[src/rtl/garage_pkg.sv]
// Shared definitions for the garage entrance logic: detector FSM states and
// the default debounce / timeout constants.
package garage_pkg;

    typedef enum logic [2:0] {
        IDLE,
        IN_A,
        IN_AB,
        IN_B,
        OUT_B,
        OUT_BA,
        OUT_A,
        WAIT_CLEAR
    } state_t;

    localparam int unsigned DEFAULT_DEBOUNCE_CYCLES = 4;
    localparam int unsigned DEFAULT_TIMEOUT_CYCLES  = 1000;

endpackage

[src/rtl/sensor_debounce.sv]
// Two-flop synchronizer followed by a debouncer that only adopts a new level
// after it has persisted for DEBOUNCE_CYCLES consecutive cycles.
module sensor_debounce
    import garage_pkg::*;
#(
    parameter int unsigned DEBOUNCE_CYCLES = DEFAULT_DEBOUNCE_CYCLES
) (
    input  logic clk,
    input  logic reset_n,
    input  logic sensor_raw_i,
    output logic level_o
);

    localparam int unsigned       CNT_W    = $clog2(DEBOUNCE_CYCLES + 1);
    localparam logic [CNT_W-1:0]  CNT_LAST = CNT_W'(DEBOUNCE_CYCLES - 1);

    logic             sync1_q;
    logic             sync2_q;
    logic             level_q;
    logic             level_d;
    logic [CNT_W-1:0] cnt_q;
    logic [CNT_W-1:0] cnt_d;

    always_ff @(posedge clk or negedge reset_n) begin
        if (!reset_n) begin
            sync1_q <= 1'b0;
            sync2_q <= 1'b0;
            level_q <= 1'b0;
            cnt_q   <= '0;
        end else begin
            sync1_q <= sensor_raw_i;
            sync2_q <= sync1_q;
            level_q <= level_d;
            cnt_q   <= cnt_d;
        end
    end

    // Any cycle where the synchronized input agrees with the level restarts the run.
    always_comb begin
        level_d = level_q;
        cnt_d   = '0;
        if (sync2_q != level_q) begin
            if (cnt_q == CNT_LAST) begin
                level_d = sync2_q;
            end else begin
                cnt_d = cnt_q + 1'b1;
            end
        end
    end

    assign level_o = level_q;

endmodule

[src/rtl/car_detector.sv]
// Two-beam car direction detector: debounces both sensors, tracks the beam
// sequence in an FSM and emits one pulse per completed entry or exit.
module car_detector
    import garage_pkg::*;
#(
    parameter int unsigned DEBOUNCE_CYCLES = DEFAULT_DEBOUNCE_CYCLES,
    parameter int unsigned TIMEOUT_CYCLES  = DEFAULT_TIMEOUT_CYCLES
) (
    input  logic clk,
    input  logic reset_n,
    input  logic sensor_a,
    input  logic sensor_b,
    output logic entry_detected,
    output logic exit_detected,
    output logic busy,
    output logic fault
);

    localparam int unsigned        DWELL_W     = $clog2(TIMEOUT_CYCLES + 1);
    localparam logic [DWELL_W-1:0] DWELL_LIMIT = DWELL_W'(TIMEOUT_CYCLES);

    logic               aLevel;
    logic               bLevel;
    logic [1:0]         ab;
    state_t             state_q;
    state_t             state_d;
    logic [DWELL_W-1:0] dwell_q;
    logic [DWELL_W-1:0] dwell_d;
    logic               entry_q;
    logic               entry_d;
    logic               exit_q;
    logic               exit_d;
    logic               fault_q;
    logic               timeout_d;
    logic               tracking;

    sensor_debounce #(.DEBOUNCE_CYCLES(DEBOUNCE_CYCLES)) u_deb_a (
        .clk          (clk),
        .reset_n      (reset_n),
        .sensor_raw_i (sensor_a),
        .level_o      (aLevel)
    );

    sensor_debounce #(.DEBOUNCE_CYCLES(DEBOUNCE_CYCLES)) u_deb_b (
        .clk          (clk),
        .reset_n      (reset_n),
        .sensor_raw_i (sensor_b),
        .level_o      (bLevel)
    );

    assign ab       = {aLevel, bLevel};
    assign tracking = (state_q != IDLE) && (state_q != WAIT_CLEAR);

    always_ff @(posedge clk or negedge reset_n) begin
        if (!reset_n) begin
            state_q <= IDLE;
            dwell_q <= '0;
            entry_q <= 1'b0;
            exit_q  <= 1'b0;
            fault_q <= 1'b0;
        end else begin
            state_q <= state_d;
            dwell_q <= dwell_d;
            entry_q <= entry_d;
            exit_q  <= exit_d;
            fault_q <= fault_q | timeout_d;
        end
    end

    // A timeout overrides whatever the sensors are doing; unlisted combinations hold state.
    always_comb begin
        state_d   = state_q;
        entry_d   = 1'b0;
        exit_d    = 1'b0;
        timeout_d = 1'b0;
        if (tracking && (dwell_q == DWELL_LIMIT)) begin
            state_d   = WAIT_CLEAR;
            timeout_d = 1'b1;
        end else begin
            case (state_q)
                IDLE: begin
                    if (ab == 2'b10)      state_d = IN_A;
                    else if (ab == 2'b01) state_d = OUT_B;
                    else if (ab == 2'b11) state_d = WAIT_CLEAR;
                end
                IN_A: begin
                    if (ab == 2'b11)      state_d = IN_AB;
                    else if (ab == 2'b00) state_d = IDLE;
                end
                IN_AB: begin
                    if (ab == 2'b01)      state_d = IN_B;
                    else if (ab == 2'b10) state_d = IN_A;
                end
                IN_B: begin
                    if (ab == 2'b11) begin
                        state_d = IN_AB;
                    end else if (ab == 2'b00) begin
                        state_d = IDLE;
                        entry_d = 1'b1;
                    end
                end
                OUT_B: begin
                    if (ab == 2'b11)      state_d = OUT_BA;
                    else if (ab == 2'b00) state_d = IDLE;
                end
                OUT_BA: begin
                    if (ab == 2'b10)      state_d = OUT_A;
                    else if (ab == 2'b01) state_d = OUT_B;
                end
                OUT_A: begin
                    if (ab == 2'b11) begin
                        state_d = OUT_BA;
                    end else if (ab == 2'b00) begin
                        state_d = IDLE;
                        exit_d  = 1'b1;
                    end
                end
                WAIT_CLEAR: begin
                    if (ab == 2'b00) state_d = IDLE;
                end
                default: state_d = IDLE;
            endcase
        end
    end

    always_comb begin
        dwell_d = dwell_q;
        if (!tracking || (state_d != state_q)) begin
            dwell_d = '0;
        end else if (dwell_q != DWELL_LIMIT) begin
            dwell_d = dwell_q + 1'b1;
        end
    end

    always_comb begin
        busy           = (state_q != IDLE);
        entry_detected = entry_q;
        exit_detected  = exit_q;
        fault          = fault_q;
    end

endmodule

[config.mk]
export PLATFORM = ihp-sg13g2
export DESIGN_NAME = car_detector
export DESIGN_NICKNAME = d
export VERILOG_FILES = /design/src/rtl/garage_pkg.sv /design/src/rtl/sensor_debounce.sv /design/src/rtl/car_detector.sv
export SDC_FILE = /design/constraint.sdc
export NUM_CORES = 1
export LEC_CHECK = 0
export ABC_AREA = 0
export BUFFER_PORTS_ARGS = -buffer_cell sg13g2_buf_2
export CORE_MARGIN = 30
export CORE_UTILIZATION = 35
export DETAILED_ROUTE_END_ITERATION = 7
export PLACE_DENSITY = 0.51
export SYNTH_ARGS = -nofsm -noshare
export SYNTH_HDL_FRONTEND = slang
export SYNTH_SLANG_ARGS = --single-unit
[constraint.sdc]
create_clock -name clk -period 1.1 [get_ports clk]
set_clock_uncertainty 0.05 [all_clocks]
set_input_delay 0.22 -clock clk [delete_from_list [all_inputs] [get_ports clk]]
set_output_delay 0.22 -clock clk [all_outputs]
set_load 0.005 [all_outputs]
==> results of run 1 <==
[per-stage QoR]
step / cell area [um^2] / utilization, % / hold slack, ns / total power (uW) / std cells
6_report: 2750 / 39.2 / 0.0592 / 3070 / 168
5_1_grt: 2750 / 39.2 / 0.0374 / 3250 / 168
4_1_cts: 2710 / 38.6 / 0.0517 / 3050 / 166
3_5_place_dp: 2640 / 37.6 / 0.137 / 2670 / 161
3_3_place_gp: 2640 / 37.6 / 0.135 / 2690 / 161
2_1_floorplan: 2520 / - / 0.134 / 2550 / 138
[flip-flops by register name, summed over array words and instances, names as in the netlist, 3 cells and up]
name           flops
state_q            3
u_deb_a.cnt_q      3
u_deb_b.cnt_q      3
dwell_q           10
[area by class of cell]
class                      instances  area, um^2  share of cell area, %
sequential                        28        1380                   50.2
clock buffer                       5        72.6                   2.64
multi-input combinational        102        1040                   37.8
inverter                           1        5.44                  0.198
timing repair buffer              32         252                   9.16
[power groups by stage]
stage	registers, uW	logic [uW]	clock network, uW
after floorplan	1740	806	0
after global placement	1790	901	0
after detailed placement	1790	883	0
after CTS	1770	891	392
after global routing	1800	1020	428
final	1780	921	372
[critical path, cell delays in order, from the launching register on]
cell and delay, ns:
dfrbpq_2 0.22, or2_2 0.15, or2_1 0.12, buf_2 0.08
[layout by cell type, fill, tap and decap left out]
cell type  instances
mux2_1             3
xnor2_1            8
a21oi_1            6
inv_1              1
a221oi_1           1
nor3_1             4
nor2_1            20
nand2b_1           6
nand2_1           12
and4_1             3
nand3_1            7
and2_1             1
o21ai_1            4
nor3_2             1
dfrbpq_2           5
buf_2             11
and3_1             1
nor2b_1            8
xor2_1             7
or2_2              3
buf_4              5
dfrbpq_1          23
or3_1              1
nor4_2             1
and2_2             1
nor4_1             1
and4_2             1
buf_1             21
or2_1              2
[worst paths after layout]
path,slack (ns),endpoint
setup / recovery,0.07,busy
hold / removal,0.06,u_deb_a.sync1_q
setup reg to reg,0.07,dwell_q[8]
hold reg to reg,0.14,u_deb_b.sync2_q
max in group asynchronous,0.51,u_deb_b.sync1_q
min in group asynchronous,0.19,dwell_q[5]
[layer usage]
| metal | track usage, % | wire length [um] | share of wire [%] | vias to the layer above |
|---|---|---|---|---|
| Metal5 | 0 | 0 | 0 | - |
| Metal4 | 0 | 24 | 0.71 | 0 |
| Metal3 | 3.94 | 1610 | 48 | 7 |
| Metal2 | 5.37 | 1740 | 52 | 435 |
| Metal1 | - | - | - | 541 |
[cell families (layout without fill, tap and decap cells)]
| logic type | count (synthesis) | in the layout | synth area share, % |
|---|---|---|---|
| AND/OR/NAND/NOR | 73 | 73 | 25.8 |
| flip-flops | 28 | 28 | 54.5 |
| XOR/XNOR | 15 | 15 | 8.65 |
| AO/OA/AOI/OAI | 11 | 11 | 4.18 |
| buffers and inverters | 8 | 38 | 4.76 |
| multiplexers | 3 | 3 | 2.16 |
[Yosys cell counts (4+ instances only)]
library cell | count | area share, %
nor3_1 | 4 | 1.4
nor2b_1 | 8 | 2.9
dfrbpq_1 | 28 | 54
nand3_1 | 7 | 2.5
xor2_1 | 7 | 4.0
buf_4 | 4 | 2.3
xnor2_1 | 8 | 4.6
o21ai_1 | 4 | 1.4
a21oi_1 | 6 | 2.2
nor2_1 | 20 | 5.8
nand2b_1 | 6 | 2.2
nand2_1 | 12 | 3.5
and4_1 | 4 | 2.3
[repair_timing]
action / in CTS / in global routing
endpoints found under the setup margin: 0 / 14
setup buffers: 0 / 2
gates resized for setup: 0 / 10
hold endpoints to repair: 0 / 0
==> results by group, run 1 <==
Run status
  – Status: finished clean

Routing
  – DR vias: 983
  – Routed WL per cell: 20.1 um
  – Remaining DRCs: 0
  – Drt first pass iters: 4
  – Vias per inst: 5.85
  – Antenna Nets Post-Route: 0
  – Iteration-0 DRC Markers: 24
  – Total wire length: 3370 um

Timing
  – Max-fanout violation count: 0
  – Slew HR: 91.1%
  – Final setup fails: 0
  – Tcrit/Tclk final: 93.6%
  – Slew Viols, Final: 0
  – Slew @ Worst Pin: 0.224 ns
  – Fin Setup TNS: 0 ns
  – Final worst slack: 0.0699 ns
  – Hold Violations, Final: 0
  – Max Fclk: 971 MHz
  – Final Critical Period: 1.03 ns

Finish
  – Share of layout cells above drive strength 1: 16.7%
  – Filler cells: 437
  – Area delta synth->final: 9.29%
  – ANT cells: 0
  – Final net count: 174

Flow run
  – Max-cap viol count: 0

Logic synthesis
  – Yosys cell types: 25
  – Mapped Area: 2520 um^2
  – Synth Instances: 138
  – Register area share after synthesis: 54.5%
  – Mapped Nets: 142
  – Ys Warns: 1
  – Top_reg_cell synth: dfrbpq_1
  – Syn avg cell area: 18.2 um^2
  – Flops & latches, synth: 28

Floorplan
  – # rows: 22
  – Well tap count: 0
  – Die ar.: 21000 um^2
  – Die Ht: 145 um
  – Core box area: 7030 um^2
  – IO Count: 8
  – Starting Density: 35.8%
  – Die span in x: 145 um

Critical path
  – Max FO, Critical Path: 7
  – Worst Setup Start Kind: register
  – CP Launch Point: state_q[0]
  – Arr. time, crit path: 0.76 ns
  – Crit path kind: register to primary output
  – CP endpoint kind: primary output
  – Critical path required time: 0.83 ns
  – Reg2reg path depth: 5
  – R2R Path Start: dwell_q[3]

Clock network
  – Clock sink count: 28
  – Clk buf depth: 2
  – Post-CTS Hold Fix Bufs: 0
  – CTS tree: built
  – Clk Latency, worst-skew pair: 0.20 ns
  – H-tree levels: 2
  – Root Buffer: buf_4
  – Cts bufs inserted: 5
  – Worst-path clk slew: 0.05 ns

Hold path
  – Hold_sp: sensor_a
  – HP Class: primary input to register
  – Hold Path Stages: 1

Power
  – Pleak: 0.277 uW
  – Sw power: 787 uW
  – P per Cell Area: 1120 nW/um^2
  – Sw Ratio: 25.6%
  – Combinational fraction of design power: 30.0%
  – Cell internal pwr: 2280 uW
  – Clock share of power: 12.1%
  – Sequential share of power: 57.9%
  – Worst vdd ir: 3.58 mV

Placed design
  – DP Worst Slack: 0.0238 ns
  – DP HPWL: 2580 um
  – Port Buffers: 7
  – GP Congestion: 0.485

Global routing
  – First-pass GRT wire length: 5490 um
  – Largest net degree at the start of global routing: 9
  – Vias in the first global route: 969
  – Global Route Usage Sum: 2.29%
  – GRT overflow: 0
  – Initial antenna violation count: 0
(Power assumes the default switching activity.)
==> run 2, diff against run 1 <==
--- a/config.mk
+++ b/config.mk
@@ -11,6 +11,7 @@
 export CORE_UTILIZATION = 35
 export DETAILED_ROUTE_END_ITERATION = 7
 export PLACE_DENSITY = 0.51
+export RECOVER_POWER = 50
 export SYNTH_ARGS = -nofsm -noshare
 export SYNTH_HDL_FRONTEND = slang
 export SYNTH_SLANG_ARGS = --single-unit
==> run 2 against run 1 <==
Net effect: sequential power about the same; maximum frequency hardly changed; sequential cell count stayed put; clock power about the same; global-route usage did not move; cell count did not move; power about the same; combinational power barely moved; largest power group unchanged.
==> results by group, run 2 (same netlist as run 1, synthesis figures left out) <==
Global routing
  – Vias in the first global route: 969 (unchanged)
  – Initial antenna violation count: 0 (unchanged)
  – Largest net degree at the start of global routing: 9 (unchanged)
  – GRT overflow: 0 (unchanged)
  – First-pass GRT wire length: 5490 um (unchanged)
  – Global Route Usage Sum: 2.29% (unchanged)

Clock network
  – Post-CTS Hold Fix Bufs: 0 (unchanged)
  – Clk Latency, worst-skew pair: 0.20 ns (about the same)
  – Clk buf depth: 2 (unchanged)
  – Worst-path clk slew: 0.05 ns (about the same)
  – Cts bufs inserted: 5 (unchanged)
  – CTS tree: built (unchanged)
  – Clock sink count: 28 (unchanged)
  – H-tree levels: 2 (unchanged)
  – Root Buffer: buf_4 (unchanged)

Routing
  – Iteration-0 DRC Markers: 24 (unchanged)
  – Antenna Nets Post-Route: 0 (unchanged)
  – Total wire length: 3360 um (was 3370 um)
  – Remaining DRCs: 0 (unchanged)
  – Metal3 routed WL: 1610 um (about the same)
  – Drt first pass iters: 4 (unchanged)
  – Routed WL per cell: 20.0 um (was 20.1 um)
  – Metal4 WL: 24 um (unchanged)
  – DR vias: 983 (unchanged)
  – Wl on Metal2: 1730 um (was 1740 um)
  – Vias per inst: 5.85 (unchanged)

Floorplan
  – Core box area: 7030 um^2 (unchanged)
  – Die Ht: 145 um (unchanged)
  – Well tap count: 0 (unchanged)
  – IO Count: 8 (unchanged)
  – Die span in x: 145 um (unchanged)
  – Die ar.: 21000 um^2 (unchanged)
  – # rows: 22 (unchanged)
  – Starting Density: 35.8% (unchanged)

Finish
  – Area delta synth->final: 9.15% (was 9.29%)
  – Share of layout cells above drive strength 1: 15.5% (was 16.7%)
  – Top reg by flops: dwell_q (unchanged)
  – Seq. cell area: 1380 um^2 (unchanged)
  – Utilization after layout: 39.1% (was 39.2%)
  – Filler cells: 436 (was 437)
  – ANT cells: 0 (unchanged)
  – Most frequent cells in the layout: 23 x dfrbpq_1, 23 x buf_1, 20 x nor2_1, 12 x nand2_1, 9 x buf_2 (was 23 x dfrbpq_1, 21 x buf_1, 20 x nor2_1, 12 x nand2_1, 11 x buf_2)
  – Footprint of the multi-input gates: 1040 um^2 (unchanged)
  – Max FFs per register: 10 (unchanged)
  – Final net count: 174 (unchanged)
  – Final cell count without fillers: 168 (unchanged)

Timing
  – Slew HR: 90.3% (was 91.1%)
  – Tcrit/Tclk final: 93.6% (about the same)
  – Slew @ Worst Pin: 0.242 ns (was 0.224 ns)
  – Hold Violations, Final: 0 (unchanged)
  – Max-fanout violation count: 0 (unchanged)
  – Max Fclk: 971 MHz (about the same)
  – Final setup fails: 0 (unchanged)
  – Final Critical Period: 1.03 ns (about the same)
  – Slew Viols, Final: 0 (unchanged)

Power
  – Sequential share of power: 58.0% (was 57.9%)
  – Combinational fraction of design power: 29.9% (was 30.0%)
  – Worst vdd ir: 3.58 mV (about the same)
  – Sw power: 786 uW (was 787 uW)
  – Clock share of power: 12.1% (about the same)
  – Cell internal pwr: 2280 uW (about the same)
  – Pleak: 0.277 uW (about the same)
  – P per Cell Area: 1120 nW/um^2 (about the same)
  – Sw Ratio: 25.6% (about the same)

Critical path
  – Slowest-stage cell, CP: dfrbpq_2 (unchanged)
  – Arr. time, crit path: 0.76 ns (about the same)
  – R2R Path Start: dwell_q[3] (unchanged)
  – CP endpoint kind: primary output (unchanged)
  – Worst path max stage delay: 0.22 ns (about the same)
  – Max FO, Critical Path: 7 (unchanged)
  – CP Launch Point: state_q[0] (unchanged)
  – Worst Setup Start Kind: register (unchanged)
  – Critical path buffer and inverter count: 1 (unchanged)
  – Crit path kind: register to primary output (unchanged)
  – CP top delay family: simple AND/OR/NAND/NOR gates (unchanged)
  – Critical path required time: 0.83 ns (about the same)
  – Worst path cell trace: or2_2 > or2_1 > buf_2 (unchanged)

Placed design
  – DP HPWL: 2580 um (unchanged)
  – Port Buffers: 7 (unchanged)
  – Dpl cells: 161 (unchanged)
  – GP Congestion: 0.485 (unchanged)

Hold path
  – HP Class: primary input to register (unchanged)
  – Hold_sp: sensor_a (unchanged)

Run status
  – Status: finished clean (unchanged)

Flow run
  – Max-cap viol count: 0 (unchanged)
==> run 2: cell types whose count changed in the layout (fill, tap and decap cells not counted) <==
cell	delta
buf_2	-2
buf_1	+2
==> run 2: layout make-up <==
type                            count  area share, %
Clock buffer                        5           2.64
Inverter                            1          0.198
Multi-Input combinational cell    102           37.9
Sequential cell                    28           50.2
Timing Repair Buffer               32           9.04
==> run 2: worst paths after layout <==
path | endpoint | slack (ns) | cells past startpoint
min | u_deb_a.sync1_q | 0.06 | 1
max reg2reg | dwell_q[8] | 0.07 | 5
max | busy | 0.07 | 3
min reg2reg | u_deb_b.sync2_q | 0.14 | 0
max in group asynchronous | entry_detected | 0.43 | 2
min in group asynchronous | dwell_q[5] | 0.26 | 1
==> run 2: stage by stage <==
step	setup TNS, ns	hold slack [ns]	worst slack (ns)	instance area [um^2]	power (uW)
6_report	0	0.0592	0.0700	2750	3070
5_1_grt	-0.0000735	0.0374	-0.0000735	2750	3250
4_1_cts	0	0.0517	0.0102	2710	3050
3_5_place_dp	0	0.137	0.0238	2640	2670
3_3_place_gp	0	0.135	0.0309	2640	2690
2_1_floorplan	0	0.134	0.0773	2520	2550
==> run 2: power by group through the flow <==
stage	combinational, uW	sequential [uW]	clock [uW]
global route	1020	1800	428
finish	918	1780	372
CTS	891	1770	392
global placement	901	1790	0
detailed placement	883	1790	0
floorplan	806	1740	0
==> run 2: repair_timing <==
action,CTS,global route
setup endpoints to repair,0,14
hold endpoints to repair,0,0
setup buffers,0,2
gates resized for setup,0,10
==> run 2: layer usage <==
metal | track usage [%] | share of wire, % | up-vias
Metal2 | 5.37 | 52 | 435
Metal4 | 0 | 0.71 | 0
Metal1 | - | - | 541
Metal5 | 0 | 0 | -
Metal3 | 3.94 | 48 | 7
==> run 3, diff against run 2 <==
--- a/config.mk
+++ b/config.mk
@@ -10,6 +10,8 @@
 export CORE_MARGIN = 30
 export CORE_UTILIZATION = 35
 export DETAILED_ROUTE_END_ITERATION = 7
+export HOLD_SLACK_MARGIN = 0.05
+export MAX_ROUTING_LAYER = Metal4
 export PLACE_DENSITY = 0.51
 export RECOVER_POWER = 50
 export SYNTH_ARGS = -nofsm -noshare
==> run 3 against run 2 <==
Net effect: count of clock-buffer cells in the layout stayed put; sequential share of layout area down 0.59 points; register-to-register slack about the same; core utilization rose by 0.46 points; non-clock buffer count grew 2; power rose by 0.18%; cell area is 1.2% higher; critical path type unchanged; largest cell class unchanged.
==> results by group, run 3 (same netlist as run 1, synthesis figures left out) <==
Routing
  – DR vias: 988 (was 983)
  – Remaining DRCs: 0 (unchanged)
  – Antenna Nets Post-Route: 0 (unchanged)
  – Total wire length: 3370 um (was 3360 um)
  – Wl on Metal2: 1770 um (was 1730 um)
  – Iteration-0 DRC Markers: 28 (was 24)
  – Drt first pass iters: 4 (unchanged)
  – Metal3 routed WL: 1590 um (was 1610 um)
  – Metal4 WL: 12 um (was 24 um)
  – Vias per inst: 5.81 (was 5.85)
  – Routed WL per cell: 19.8 um (was 20.0 um)

Critical path
  – Critical path required time: 0.83 ns (about the same)
  – Critical path buffer and inverter count: 1 (unchanged)
  – Arr. time, crit path: 0.76 ns (about the same)
  – Slowest-stage cell, CP: dfrbpq_2 (unchanged)
  – Worst path cell trace: or2_2 > or2_1 > buf_2 (unchanged)
  – Crit path kind: register to primary output (unchanged)
  – Reg2reg path depth: 5 (unchanged)
  – R2R Path End: dwell_q[8] (unchanged)
  – CP Launch Point: state_q[0] (unchanged)
  – CP endpoint kind: primary output (unchanged)
  – Flop2flop setup slack: 0.08 ns (was 0.07 ns)
  – Worst Setup Start Kind: register (unchanged)
  – Max FO, Critical Path: 7 (unchanged)
  – CP top delay family: simple AND/OR/NAND/NOR gates (unchanged)
  – WP depth: 3 (unchanged)
  – Worst path max stage delay: 0.22 ns (about the same)
  – Worst setup endpoint: busy (unchanged)
  – R2R Path Start: dwell_q[3] (unchanged)

Finish
  – Area delta synth->final: 10.4% (was 9.15%)
  – ANT cells: 0 (unchanged)
  – Top reg by flops: dwell_q (unchanged)
  – Final net count: 176 (was 174)
  – Most frequent cells in the layout: 23 x dfrbpq_1, 23 x buf_1, 20 x nor2_1, 12 x nand2_1, 9 x buf_2 (unchanged)
  – Share of layout cells above drive strength 1: 15.3% (was 15.5%)
  – Max FFs per register: 10 (unchanged)

Global routing
  – GRT overflow: 0 (unchanged)
  – First-pass GRT wire length: 5490 um (unchanged)
  – Initial antenna violation count: 0 (unchanged)
  – Global Route Usage Sum: 3.18% (was 2.29%)
  – Vias in the first global route: 972 (was 969)
  – Largest net degree at the start of global routing: 9 (unchanged)

Clock network
  – Clk Latency, worst-skew pair: 0.20 ns (about the same)
  – Clk buf depth: 2 (unchanged)
  – CTS tree: built (unchanged)
  – H-tree levels: 2 (unchanged)
  – Root Buffer: buf_4 (unchanged)
  – Clock sink count: 28 (unchanged)
  – Worst-path clk slew: 0.05 ns (about the same)
  – Cts bufs inserted: 5 (unchanged)

Placed design
  – DP HPWL: 2580 um (unchanged)
  – GP Congestion: 0.599 (was 0.485)
  – DP Worst Slack: 0.0238 ns (unchanged)
  – Port Buffers: 7 (unchanged)

Timing
  – Max-fanout violation count: 0 (unchanged)
  – Max Fclk: 971 MHz (about the same)
  – Final worst slack: 0.0700 ns (about the same)
  – Slew Viols, Final: 0 (unchanged)
  – Tcrit/Tclk final: 93.6% (about the same)
  – Slew @ Worst Pin: 0.242 ns (about the same)
  – Final Critical Period: 1.03 ns (about the same)
  – Hold Violations, Final: 0 (unchanged)
  – Final setup fails: 0 (unchanged)
  – Hold_ws: 0.146 ns (was 0.0592 ns)
  – Slew HR: 90.3% (about the same)

Run status
  – Status: finished clean (unchanged)

Flow run
  – Max-cap viol count: 0 (unchanged)

Power
  – Pwr Total: 3070 uW (about the same)
  – P per Cell Area: 1110 nW/um^2 (was 1120 nW/um^2)
  – Worst vdd ir: 3.59 mV (was 3.58 mV)
  – Pleak: 0.275 uW (was 0.277 uW)

Floorplan
  – Die ar.: 21000 um^2 (unchanged)
  – Die Ht: 145 um (unchanged)
  – # rows: 22 (unchanged)
  – Core box area: 7030 um^2 (unchanged)
  – Starting Density: 35.8% (unchanged)
  – IO Count: 8 (unchanged)
  – Well tap count: 0 (unchanged)
  – Die span in x: 145 um (unchanged)

Hold path
  – Hold Path Stages: 0 (was 1)
  – HP Class: register to register (was primary input to register)
==> run 3: timing repair <==
action,in CTS,in global routing
hold endpoints to repair,0,2
endpoints found under the setup margin,0,14
setup buffers,0,2
hold buffers,0,2
resized for setup,0,10
==> run 3: power by group <==
group	internal, uW	switching (uW)
Sequential	1660	121
Clock	168	204
Combinational	460	463
==> run 3: per-stage QoR <==
step,utilization (%),setup TNS [ns],instances,area (um^2)
floorplan,-,0,138,2520
global placement,37.6,0,161,2640
detailed placement,37.6,0,161,2640
CTS,38.6,0,166,2710
global route,39.6,-0.0000735,170,2780
finish,39.6,0,170,2780
==> run 3: per-layer routing <==
| metal | global-route usage, % | share of wire (%) |
|---|---|---|
| Metal5 | - | 0 |
| Metal3 | 3.94 | 47 |
| Metal2 | 5.37 | 52 |
| Metal4 | 0 | 0.36 |
==> run 3: final cells by class <==
| class | count | area, um^2 |
|---|---|---|
| inverter | 1 | 5.44 |
| sequential | 28 | 1380 |
| fill | 437 | 4240 |
| timing repair buffer | 34 | 281 |
| multi-input combinational | 102 | 1040 |
| clock buffer | 5 | 72.6 |
==> run 3: worst min-delay path by stage <==
stage | start | end | slack (ns)
finish | u_deb_b.sync1_q | u_deb_b.sync2_q | 0.15
CTS | sensor_a | u_deb_a.sync1_q | 0.05
global placement | u_deb_a.sync1_q | u_deb_a.sync2_q | 0.14
detailed placement | u_deb_a.sync1_q | u_deb_a.sync2_q | 0.14
floorplan | u_deb_a.sync1_q | u_deb_a.sync2_q | 0.13
global route | u_deb_a.sync1_q | u_deb_a.sync2_q | 0.15
